--- src/rtl/mux_pkg.sv ---
// Shared defaults and mode encodings for the registered N-to-1 channel multiplexer.
package mux_pkg;

    localparam int GJERESIA_DEF = 16;
    localparam int KANALE_DEF   = 4;

    localparam logic MODI_FIKS = 1'b0;
    localparam logic MODI_RR   = 1'b1;

endpackage

--- src/rtl/arbitri_rr.sv ---
// Round-robin arbiter: grants the first requester above i_ptr, wrapping back to channel 0.
module arbitri_rr #(
    parameter int KANALE = 4,
    parameter int SW     = $clog2(KANALE)
) (
    input  logic [KANALE-1:0] i_kerkesa,
    input  logic [SW-1:0]     i_ptr,
    output logic [KANALE-1:0] o_grant,
    output logic [SW-1:0]     o_indeksi
);

    logic          w_hi;
    logic          w_lo;
    logic [SW-1:0] w_hi_idx;
    logic [SW-1:0] w_lo_idx;

    // Two passes: requesters strictly above ptr win first, then the wrap-around range 0..ptr.
    always_comb begin
        w_hi     = 1'b0;
        w_lo     = 1'b0;
        w_hi_idx = '0;
        w_lo_idx = '0;
        for (int i = KANALE - 1; i >= 0; i--) begin
            if (i_kerkesa[i] && (i > int'(i_ptr))) begin
                w_hi     = 1'b1;
                w_hi_idx = SW'(i);
            end
            if (i_kerkesa[i] && (i <= int'(i_ptr))) begin
                w_lo     = 1'b1;
                w_lo_idx = SW'(i);
            end
        end
    end

    always_comb begin
        o_indeksi = w_hi ? w_hi_idx : w_lo_idx;
        o_grant   = '0;
        for (int i = 0; i < KANALE; i++) begin
            o_grant[i] = (w_hi || w_lo) && (o_indeksi == SW'(i));
        end
    end

endmodule

--- src/rtl/mux_n_ne1_reg.sv ---
// Registered N-to-1 channel multiplexer with fixed-select and round-robin modes.
module mux_n_ne1_reg
    import mux_pkg::*;
#(
    parameter int GJERESIA = GJERESIA_DEF,
    parameter int KANALE   = KANALE_DEF,
    parameter int SW       = $clog2(KANALE)
) (
    input  logic                       Clock,
    input  logic                       Reset_n,
    input  logic [KANALE*GJERESIA-1:0] Hyrja,
    input  logic [KANALE-1:0]          HyrjaValid,
    output logic [KANALE-1:0]          HyrjaReady,
    input  logic [SW-1:0]              S,
    input  logic                       Modi,
    output logic [GJERESIA-1:0]        Dalja,
    output logic                       DaljaValid,
    input  logic                       DaljaReady,
    output logic [SW-1:0]              Kanali
);

    // Handshake: a word moves on any port in a cycle where its valid and ready are both 1;
    // valid never waits on ready, and HyrjaReady never looks at the Hyrja data.

    logic                r_valid;
    logic [GJERESIA-1:0] r_data;
    logic [SW-1:0]       r_kanali;
    logic [SW-1:0]       r_ptr;

    logic                w_slot;
    logic [KANALE-1:0]   w_rr_grant;
    logic [SW-1:0]       w_rr_idx;
    logic [KANALE-1:0]   w_fix_grant;
    logic [KANALE-1:0]   w_grant;
    logic [SW-1:0]       w_idx;
    logic                w_accept;
    logic [GJERESIA-1:0] w_data;

    arbitri_rr #(
        .KANALE (KANALE),
        .SW     (SW)
    ) u_arbitri (
        .i_kerkesa (HyrjaValid),
        .i_ptr     (r_ptr),
        .o_grant   (w_rr_grant),
        .o_indeksi (w_rr_idx)
    );

    assign w_slot = !r_valid || DaljaReady;

    // Out-of-range S matches no bit, so the channel is simply never offered.
    always_comb begin
        w_fix_grant = '0;
        for (int i = 0; i < KANALE; i++) begin
            w_fix_grant[i] = (int'(S) == i);
        end
    end

    assign w_grant    = (Modi == MODI_RR) ? w_rr_grant : w_fix_grant;
    assign w_idx      = (Modi == MODI_RR) ? w_rr_idx : S;
    assign HyrjaReady = (Reset_n && w_slot) ? w_grant : '0;
    assign w_accept   = |(HyrjaReady & HyrjaValid);

    always_comb begin
        w_data = '0;
        for (int i = 0; i < KANALE; i++) begin
            if (w_grant[i]) begin
                w_data = Hyrja[i*GJERESIA +: GJERESIA];
            end
        end
    end

    // ptr resets to the last channel so the first round-robin search starts at channel 0.
    always_ff @(posedge Clock or negedge Reset_n) begin
        if (!Reset_n) begin
            r_valid  <= 1'b0;
            r_data   <= '0;
            r_kanali <= '0;
            r_ptr    <= SW'(KANALE - 1);
        end else begin
            if (w_accept) begin
                r_valid  <= 1'b1;
                r_data   <= w_data;
                r_kanali <= w_idx;
                if (Modi == MODI_RR) begin
                    r_ptr <= w_rr_idx;
                end
            end else if (DaljaReady) begin
                r_valid <= 1'b0;
            end
        end
    end

    assign Dalja      = r_data;
    assign DaljaValid = r_valid;
    assign Kanali     = r_kanali;

endmodule

--- config.mk ---
export PLATFORM = asap7
export DESIGN_NAME = mux_n_ne1_reg
export DESIGN_NICKNAME = d
export VERILOG_FILES = /design/src/rtl/mux_pkg.sv /design/src/rtl/arbitri_rr.sv /design/src/rtl/mux_n_ne1_reg.sv
export SDC_FILE = /design/constraint.sdc
export NUM_CORES = 1
export LEC_CHECK = 0
export ABC_AREA = 1
export BUFFER_PORTS_ARGS = -buffer_cell BUFx4_ASAP7_75t_R
export CAP_MARGIN = 15
export CORE_ASPECT_RATIO = 1.1
export CORE_MARGIN = 0.75
export CORE_UTILIZATION = 35
export CORNER = BC
export CTS_CLUSTER_DIAMETER = 15
export CTS_CLUSTER_SIZE = 10
export DETAILED_ROUTE_END_ITERATION = 6
export HOLD_SLACK_MARGIN = 5.0
export PLACE_DENSITY = 0.64
export REMOVE_ABC_BUFFERS = 1
export SKIP_CTS_REPAIR_TIMING = 1
export SLEW_MARGIN = 20
export SYNTH_ARGS = -nofsm -noshare
export SYNTH_HDL_FRONTEND = slang
export SYNTH_SLANG_ARGS = --single-unit
export TNS_END_PERCENT = 30
--- constraint.sdc ---
# times in ps, capacitances in fF
create_clock -name Clock -period 690 [get_ports Clock]
set_clock_uncertainty 20 [all_clocks]
set_input_delay 0 -clock Clock [delete_from_list [all_inputs] [get_ports Clock]]
set_output_delay 0 -clock Clock [all_outputs]
set_load 5 [all_outputs]
==> flow_metrics.py, run 1 <==
metrics = {
    "logic_synthesis": {
        "synth.ff_latch_count": 21,
        "syn_avg_cell_area_sq_um": 0.125,
        "synthDistinctLibCells": 23,
        "synth_seq_area_share_pct": 26.9,
        "syn-instance-count": 236,
        "syn_area_sq_um": 29.6,
        "yosysWarnings": 1,
    },
    "clocking": {
        "cts_tree": "built",
        "h-tree-depth": 1,
        "cts_root_buffer": "BUFx2",
        "clkSlewWorstSetupHoldPaths_ps": 26,
        "clock_sinks": 21,
        "numCtsBuffers": 3,
        "ctsLongestPathBuffers": 2,
        "worstSkewPairLatency_ps": 34,
    },
    "global_routing": {
        "grt_max_degree": 36,
        "grt_pass1_wl_um": 1110,
        "grtUsageTotal_pct": 7.42,
        "grt_overflow": 0,
        "grt_pass1_vias": 2530,
    },
    "die": {
        "num_rows": 35,
        "start_util_pct": 35.8,
        "die_w_um": 10.3,
        "die_y_um": 11.1,
        "die-area_sq_um": 114,
        "io_pins": 97,
        "coreArea_sq_um": 82.7,
    },
    "pwr": {
        "cell_internal_pwr_mw": 0.220,
        "p_leak_nw": 27.6,
        "share_seq_of_total_power_pct": 23.0,
        "clockPowerShare_pct": 5.2,
        "comb_power_share_pct": 71.7,
        "power_switching_mw": 0.194,
        "ir_drop_uv": 1670,
        "powerDensity_nw_per_um2": 8520,
        "sw_frac_of_total_pct": 46.8,
    },
    "sta": {
        "hold_viol": 4,
        "slew_headroom_pct": 50.2,
        "fin_ws_ps": 293,
        "tns_ps": 0,
        "whs_ps": -25.8,
        "tightest_slew_ps": 160,
        "setup_viol": 0,
        "fmax_ghz": 2.52,
        "rsz0062_at_grt": "no",
        "finalCriticalPeriod_ps": 397,
        "finalMaxSlewViolations": 0,
        "fin_crit_sh_pct": 57.5,
    },
    "cells_and_area": {
        "nets": 520,
        "nFillCells": 467,
        "final_common_cell": "BUFx2",
        "area_growth_pct": 64.3,
        "sequential_cell_area_sq_um": 7.96,
        "final_cell_mix": "BUFx2 (106), BUFx4 (96), NAND2x1 (49)",
        "layout-drive-gt1-share_pct": 48.1,
        "insertedDiodeCount": 0,
        "multi_input_area_sq_um": 18.3,
    },
    "worst_setup_path": {
        "crit_chain": "NAND3x1, OAI21x1, INVx1, OAI21x1, NAND2x1, OAI21x1, NAND3x1, NAND2x1, BUFx2, OAI21x1, BUFx2, BUFx2, NAND2x1, BUFx2, NAND2x1, BUFx2",
        "critPathMaxStageDelay_ps": 74,
        "critical_path.reg2reg.startpoint": "r_ptr[1]$_DFFE_PN1P_",
        "cp-start-kind": "flip-flop",
        "rrSetupSlack_ps": 293,
        "reg2reg_to": "r_ptr[0]$_DFFE_PN1P_",
        "slowest_stage": "DFFASRHQNx1",
        "arrival_ps": 402,
        "crit_buf_inv": 6,
        "end_kind": "flip-flop",
        "critical_path_required_ps": 695,
        "reg2regPathDepth": 16,
        "critPathTopFamily": "simple AND/OR/NAND/NOR gates",
        "critPathMaxFanout": 17,
        "crit_type": "flip-flop to flip-flop",
        "critPathMostFrequentCell": "BUFx2",
    },
    "hold_path": {
        "hp-class": "primary input to flip-flop",
        "holdPathStages": 5,
        "worstHoldEndpoint": "Dalja[4]$_DFFE_PN0P_",
        "hp-start": "Hyrja[4]",
    },
    "route": {
        "post-route-drc-count": 0,
        "drt-total-wl_um": 742,
        "viasPerCell": 5.60,
        "wl_per_cell_um": 1.44,
        "postRouteAntennaNets": 0,
        "drtPass1Iterations": 2,
        "drtIter0Drc": 26,
        "num_vias": 2883,
    },
    "place": {
        "gp_congestion": 0.511,
        "dp_hpwl_um": 557,
        "dp_slack_ps": 344,
        "io_buffers": 96,
    },
    "status": {
        "outcome": "finished, violations left",
        "violations": "hold timing",
    },
    "job": {
        "cap_violations": 0,
    },
}
[layout make-up]
class / count / area share [%]
multi-input combinational: 160 / 37.7
clock buffer: 4 / 0.600
timing repair buffer: 198 / 35.4
tap: 70 / 4.20
tie: 21 / 1.89
inverter: 41 / 3.84
sequential: 21 / 16.4
[worst min-delay path, cell delays in order]
cell and delay [ps]:
BUFx4 16, AOI22x1 6, NAND2x1 6, NAND2x1 9, OAI21x1 6
[flip-flops by register name (all words and copies together), names as in the netlist]
| signal | count |
|---|---|
| r_ptr | 2 |
| Kanali | 2 |
| Dalja | 16 |
| DaljaValid | 1 |
[synth_stat cells (all sizes together)]
| cell | n | area share [%] |
|---|---|---|
| OA21 | 2 | 0.69 |
| NOR3 | 5 | 2.7 |
| AO21 | 2 | 0.64 |
| TIEHI | 1 | 0.15 |
| AOI21 | 12 | 4.7 |
| INV | 41 | 6.3 |
| NAND2 | 51 | 15 |
| OAI21 | 29 | 11 |
| NAND3 | 7 | 3.8 |
| AND2 | 1 | 0.49 |
| AOI22 | 32 | 16 |
| AND3 | 4 | 1.2 |
| BUF | 13 | 4.8 |
| DFFASRHQN | 21 | 27 |
| NOR2 | 15 | 5.0 |
[cells by family (layout without fill, tap and decap cells)]
| group | Yosys count | after routing | synth area share, % |
|---|---|---|---|
| other | 1 | 21 | 0.148 |
| AND/OR/NAND/NOR | 83 | 83 | 28.7 |
| flip-flops | 21 | 21 | 26.9 |
| AO/OA/AOI/OAI | 77 | 77 | 33.2 |
| buffers and inverters | 54 | 243 | 11.1 |
[power by group through the flow]
stage,sequential [mW],combinational (mW),clock (mW)
finish,0.0955,0.297,0.0217
global route,0.0972,0.311,0.0236
CTS,0.0956,0.246,0.0221
detailed placement,0.0972,0.245,0
global placement,0.0965,0.245,0
floorplan,0.0949,0.175,0
[routing by layer]
metal,GRT usage [%],share of wire (%),wire (um),vias to the layer above
M2,15.4,36,264,1509
M3,16.0,52,389,147
M1,-,-,-,1174
M7,0,0,0,-
M4,1.94,7.0,52,53
M5,2.58,4.6,34,0
M6,0,0,0,0
[worst max path at each step]
| stage | start | to | slack [ps] | cells after the start |
|---|---|---|---|---|
| floorplan | r_ptr[1]$_DFFE_PN1P_ | DaljaValid$_DFFE_PN0P_ | 369 | 11 |
| global placement | r_ptr[1]$_DFFE_PN1P_ | DaljaValid$_DFFE_PN0P_ | 346 | 11 |
| detailed placement | r_ptr[1]$_DFFE_PN1P_ | Dalja[12]$_DFFE_PN0P_ | 344 | 12 |
| CTS | r_ptr[1]$_DFFE_PN1P_ | Dalja[12]$_DFFE_PN0P_ | 340 | 12 |
| global route | r_ptr[1]$_DFFE_PN1P_ | r_ptr[0]$_DFFE_PN1P_ | 277 | 16 |
| finish | r_ptr[1]$_DFFE_PN1P_ | r_ptr[0]$_DFFE_PN1P_ | 293 | 16 |
[stage by stage]
| stage | hold slack [ps] | area [sq um] | instances | utilization [%] | power [mW] |
|---|---|---|---|---|---|
| floorplan | -45.8 | 29.1 | 243 | - | 0.270 |
| global placement | -11.7 | 40.9 | 409 | 49.5 | 0.341 |
| detailed placement | -12.0 | 40.9 | 409 | 49.5 | 0.343 |
| CTS | -52.0 | 41.2 | 413 | 49.8 | 0.364 |
| global route | -25.3 | 48.6 | 515 | 58.8 | 0.431 |
| finish | -25.8 | 48.6 | 515 | 58.8 | 0.414 |
No activity file was read; power rests on OpenSTA's default activity.
==> inputs of run 2 (changes only) <==
clock period = 370 ps   (was 690 ps; I/O delays follow)
==> run 2 against run 1 <==
The run still ends with hold timing unresolved. Sequential power is 86% higher. Register-to-register slack worse by 280 ps. Highest routed layer unchanged. Utilization is 1.1 points higher. Fmax is 11% higher. Clock-buffer cell count stayed put. Largest power group unchanged. Via count is 0.52% higher. First-iteration DRC count is 50% lower. Wire length is 8.6% higher. Die area stayed put.
==> flow_metrics.py, run 2 (synthesis gave the netlist of run 1 again) <==
metrics = {
    "worst_setup_path": {
        "arrival_ps": 360,
        "critical_path_required_ps": 373,
        "crit_start": "r_ptr[1]$_DFFE_PN1P_",
        "cp-start-kind": "flip-flop",
        "critical_path.reg2reg.startpoint": "r_ptr[1]$_DFFE_PN1P_",
        "critPathMaxFanout": 11,
        "reg2reg_to": "Dalja[0]$_DFFE_PN0P_",
        "end_kind": "flip-flop",
        "reg2regPathDepth": 14,
        "rrSetupSlack_ps": 13,
        "cp-endpoint": "Dalja[0]$_DFFE_PN0P_",
        "crit_type": "flip-flop to flip-flop",
    },
    "cells_and_area": {
        "final_core_util_pct": 59.9,
        "area_growth_pct": 67.2,
        "final_cell_mix": "BUFx2 (106), BUFx4 (96), NAND2x1 (49)",
        "final_common_cell": "BUFx2",
        "finish.instance_area_sq_um": 49.5,
        "largest_register_ffs": 16,
        "insertedDiodeCount": 0,
        "nets": 528,
        "layout-drive-gt1-share_pct": 49.0,
    },
    "sta": {
        "fin_crit_sh_pct": 96.5,
        "tns_ps": 0,
        "tightest_slew_ps": 79.3,
        "rsz0062_at_grt": "no",
        "setup_viol": 0,
        "whs_ps": -25.3,
        "finalMaxSlewViolations": 0,
        "hold_viol": 8,
        "finalCriticalPeriod_ps": 357,
        "slew_headroom_pct": 75.2,
        "fmax_ghz": 2.80,
    },
    "pwr": {
        "powerDensity_nw_per_um2": 15700,
        "power_switching_mw": 0.368,
        "clockPowerShare_pct": 5.2,
        "ir_drop_uv": 3640,
        "comb_power_share_pct": 71.9,
        "sw_frac_of_total_pct": 47.3,
        "share_seq_of_total_power_pct": 22.8,
        "p_leak_nw": 28.5,
        "cell_internal_pwr_mw": 0.411,
        "total_power_mw": 0.780,
    },
    "status": {
        "outcome": "finished, violations left",
        "violations": "hold timing",
    },
    "clocking": {
        "clkSlewWorstSetupHoldPaths_ps": 27,
        "cts_root_buffer": "BUFx2",
        "worstSkewPairLatency_ps": 34,
        "clock_sinks": 21,
        "numCtsBuffers": 3,
        "ctsLongestPathBuffers": 2,
        "cts_tree": "built",
        "h-tree-depth": 1,
    },
    "route": {
        "num_vias": 2898,
        "drtPass1Iterations": 2,
        "drt-total-wl_um": 806,
        "post-route-drc-count": 0,
        "drtIter0Drc": 13,
        "wl_per_cell_um": 1.54,
        "viasPerCell": 5.54,
        "postRouteAntennaNets": 0,
    },
    "place": {
        "gp_congestion": 0.543,
        "dp_hpwl_um": 600,
        "io_buffers": 96,
        "postPlaceCellArea_sq_um": 41.8,
    },
    "die": {
        "coreArea_sq_um": 82.7,
        "start_util_pct": 35.8,
        "io_pins": 97,
        "num_rows": 35,
        "die_y_um": 11.1,
        "die_w_um": 10.3,
        "die-area_sq_um": 114,
    },
    "hold_path": {
        "hp-class": "primary input to flip-flop",
        "holdPathStages": 5,
    },
    "global_routing": {
        "grt_pass1_vias": 2477,
        "grt_overflow": 0,
        "grt_pass1_wl_um": 1150,
        "grt_max_degree": 23,
        "grtUsageTotal_pct": 7.63,
    },
    "job": {
        "cap_violations": 0,
    },
}
run 2: through the flow:
step                      std cells  setup slack (ps)
after floorplan                 243              49.4
after global placement          417              53.4
after detailed placement        417              48.0
after CTS                       421              44.1
after global routing            523              2.98
final                           523              12.8
run 2: worst min path at each step:
stage,endpoint,slack (ps),from
CTS,Dalja[8]$_DFFE_PN0P_,-52,Reset_n
detailed placement,Dalja[8]$_DFFE_PN0P_,-12,Reset_n
floorplan,r_ptr[0]$_DFFE_PN1P_,-46,Reset_n
global placement,Dalja[8]$_DFFE_PN0P_,-12,Reset_n
global route,Dalja[15]$_DFFE_PN0P_,-25,Hyrja[15]
finish,Dalja[15]$_DFFE_PN0P_,-25,Hyrja[15]
run 2: metal layers:
layer | global-route usage [%] | wire [um] | up-vias
M7 | 0 | 0 | -
M6 | 0 | 0 | 0
M5 | 2.25 | 29 | 0
M4 | 1.87 | 56 | 49
M3 | 15.5 | 421 | 150
M2 | 17.4 | 299 | 1509
M1 | - | - | 1190
run 2: layout make-up:
cell class	count	area [sq um]
Fill cell	480	33.2
Tie cell	21	0.919
Sequential cell	21	7.96
Timing Repair Buffer	206	18.1
Clock buffer	4	0.292
Multi-Input combinational cell	160	18.3
Inverter	41	1.87
Tap cell	70	2.04
run 2: power groups by stage:
stage,sequential [mW],clock (mW),combinational (mW)
CTS,0.178,0.0415,0.468
global placement,0.180,0,0.466
detailed placement,0.181,0,0.467
floorplan,0.177,0,0.327
finish,0.178,0.0409,0.561
global route,0.182,0.0439,0.584
run 2: critical path, cell delays in order (launching register included):
cell and delay (ps):
DFFASRHQNx1 74, NAND3x1 41, OAI21x1 18, INVx1 12, OAI21x1 18, OAI21x1 39
BUFx6f 28, AOI22x1 12, BUFx2 16, NAND2x1 7, BUFx2 14, NAND2x1 6
BUFx2 15, OAI21x1 5, BUFx2 14
==> inputs of run 3 (changes only) <==
BUFFER_PORTS_ARGS = -buffer_cell BUFx2_ASAP7_75t_R   (was -buffer_cell BUFx4_ASAP7_75t_R)
==> run 3 against run 2 <==
Combinational power fell by 12%. Worst setup slack better by 2.8 ps. Sequential power about the same. Fmax is 0.80% higher. Sequential share of layout area rose by 1.1 points. The run still ends with hold timing unresolved. Hold slack worse by 5.4 ps. Total power fell by 8.2%. Utilization down 3.9 points.
==> flow_metrics.py, run 3 (synthesis gave the netlist of run 1 again) <==
metrics = {
    "hold_path": {
        "hp-start": "Hyrja[4]",
        "holdPathStages": 5,
        "worstHoldEndpoint": "Dalja[4]$_DFFE_PN0P_",
        "hp-class": "primary input to flip-flop",
    },
    "sta": {
        "slew_headroom_pct": 76.2,
        "tightest_slew_ps": 76.0,
        "fmax_ghz": 2.82,
        "rsz0062_at_grt": "no",
        "whs_ps": -30.7,
        "fin_crit_sh_pct": 95.8,
        "finalCriticalPeriod_ps": 354,
        "hold_viol": 9,
        "tns_ps": 0,
        "finalMaxSlewViolations": 0,
        "setup_viol": 0,
    },
    "global_routing": {
        "grt_max_degree": 23,
        "grtUsageTotal_pct": 7.34,
        "grt_pass1_wl_um": 1100,
        "grt_overflow": 0,
        "grt_pass1_vias": 2505,
    },
    "worst_setup_path": {
        "arrival_ps": 366,
        "critPathMaxFanout": 11,
        "critical_path_required_ps": 382,
        "reg2regPathDepth": 14,
        "critPathTopFamily": "buffers and inverters",
        "reg2reg_to": "Dalja[3]$_DFFE_PN0P_",
        "slowest_stage": "DFFASRHQNx1",
        "critPathMaxStageDelay_ps": 75,
        "cp-start-kind": "flip-flop",
        "crit_buf_inv": 5,
        "end_kind": "flip-flop",
        "critPathMostFrequentCell": "OAI21x1",
        "rrSetupSlack_ps": 16,
        "crit_type": "flip-flop to flip-flop",
        "critical_path.reg2reg.startpoint": "r_ptr[1]$_DFFE_PN1P_",
        "crit_chain": "NAND3x1, OAI21x1, INVx1, OAI21x1, NAND2x1, OAI21x1, BUFx3, AOI22x1, BUFx2, NAND2x1, BUFx2, NAND2x1, BUFx2, OAI21x1",
    },
    "route": {
        "drt-m2-wl_um": 268,
        "drtPass1Iterations": 4,
        "postRouteAntennaNets": 0,
        "route.m3.wl_um": 389,
        "num_vias": 2923,
        "wl_per_cell_um": 1.47,
        "viasPerCell": 5.63,
        "m4_wirelength_um": 78,
        "drt-total-wl_um": 764,
        "post-route-drc-count": 0,
        "drtIter0Drc": 24,
    },
    "die": {
        "die-area_sq_um": 114,
        "num_rows": 35,
        "io_pins": 97,
        "die_y_um": 11.1,
        "start_util_pct": 35.8,
        "die_w_um": 10.3,
        "coreArea_sq_um": 82.7,
    },
    "pwr": {
        "share_seq_of_total_power_pct": 24.9,
        "p_leak_nw": 24.8,
        "sw_frac_of_total_pct": 50.4,
        "power_switching_mw": 0.360,
        "cell_internal_pwr_mw": 0.355,
        "powerDensity_nw_per_um2": 15500,
        "comb_power_share_pct": 69.4,
        "clockPowerShare_pct": 5.7,
        "ir_drop_uv": 2980,
    },
    "clocking": {
        "worstSkewPairLatency_ps": 34,
        "clkSlewWorstSetupHoldPaths_ps": 27,
        "cts_tree": "built",
        "ctsLongestPathBuffers": 2,
        "cts_root_buffer": "BUFx2",
        "clock_sinks": 21,
        "numCtsBuffers": 3,
        "h-tree-depth": 1,
    },
    "cells_and_area": {
        "final_core_util_pct": 56.0,
        "layout-drive-gt1-share_pct": 48.6,
        "nFillCells": 472,
        "insertedDiodeCount": 0,
        "area_growth_pct": 56.2,
        "final_common_cell": "BUFx2",
        "largest_register_ffs": 16,
        "finish.instance_area_sq_um": 46.3,
        "nets": 524,
        "final_cell_mix": "BUFx2 (201), NAND2x1 (49), INVx1 (38)",
    },
    "status": {
        "violations": "hold timing",
        "outcome": "finished, violations left",
    },
    "place": {
        "io_buffers": 96,
        "gp_congestion": 0.529,
        "postPlaceCellArea_sq_um": 38.6,
        "dp_hpwl_um": 576,
    },
    "job": {
        "cap_violations": 0,
    },
}
## run 3: per-layer routing
layer	global-route usage, %	up-vias	part of all wire (%)
M2	16.6	1507	35
M5	1.85	0	3.7
M7	0	-	0
M3	15.0	181	51
M6	0	0	0
M4	2.18	53	10
M1	-	1182	-
## run 3: final cells by class
| type | count | area, sq um | share of cell area (%) |
|---|---|---|---|
| Tie cell | 21 | 0.919 | 1.99 |
| Sequential cell | 21 | 7.96 | 17.2 |
| Inverter | 41 | 1.87 | 4.03 |
| Clock buffer | 4 | 0.292 | 0.630 |
| Timing Repair Buffer | 202 | 14.9 | 32.1 |
| Multi-Input combinational cell | 160 | 18.3 | 39.6 |
| Tap cell | 70 | 2.04 | 4.41 |
## run 3: worst register-to-register path, stage by stage (launching register included)
cell and delay, ps:
DFFASRHQNx1 75, NAND3x1 43, OAI21x1 19, INVx1 12
OAI21x1 18, NAND2x1 18, OAI21x1 27, BUFx3 37
AOI22x1 17, BUFx2 16, NAND2x1 6, BUFx2 13
NAND2x1 8, BUFx2 15, OAI21x1 8
## run 3: per-stage QoR
step           setup WS [ps]  std cells  total power [mW]
4_1_cts                 32.0        418             0.644
3_3_place_gp            42.9        414             0.602
2_1_floorplan           49.4        243             0.504
5_1_grt                 4.30        519             0.745
6_report                15.6        519             0.716
3_5_place_dp            36.0        414             0.606
## run 3: worst max path at each step
| stage | start | to | slack [ps] | cells after the start |
|---|---|---|---|---|
| final | r_ptr[1]$_DFFE_PN1P_ | Dalja[3]$_DFFE_PN0P_ | 16 | 14 |
| after global routing | r_ptr[1]$_DFFE_PN1P_ | Dalja[2]$_DFFE_PN0P_ | 4 | 13 |
| after CTS | r_ptr[1]$_DFFE_PN1P_ | Dalja[3]$_DFFE_PN0P_ | 32 | 13 |
| after detailed placement | r_ptr[1]$_DFFE_PN1P_ | Dalja[14]$_DFFE_PN0P_ | 36 | 13 |
| after global placement | r_ptr[1]$_DFFE_PN1P_ | Dalja[0]$_DFFE_PN0P_ | 43 | 13 |
| after floorplan | r_ptr[1]$_DFFE_PN1P_ | DaljaValid$_DFFE_PN0P_ | 49 | 11 |
## run 3: power groups by stage
stage	combinational (mW)	clock [mW]	sequential (mW)
2_1_floorplan	0.327	0	0.177
3_3_place_gp	0.422	0	0.180
3_5_place_dp	0.424	0	0.182
4_1_cts	0.425	0.0411	0.179
5_1_grt	0.520	0.0438	0.181
6_report	0.496	0.0409	0.178
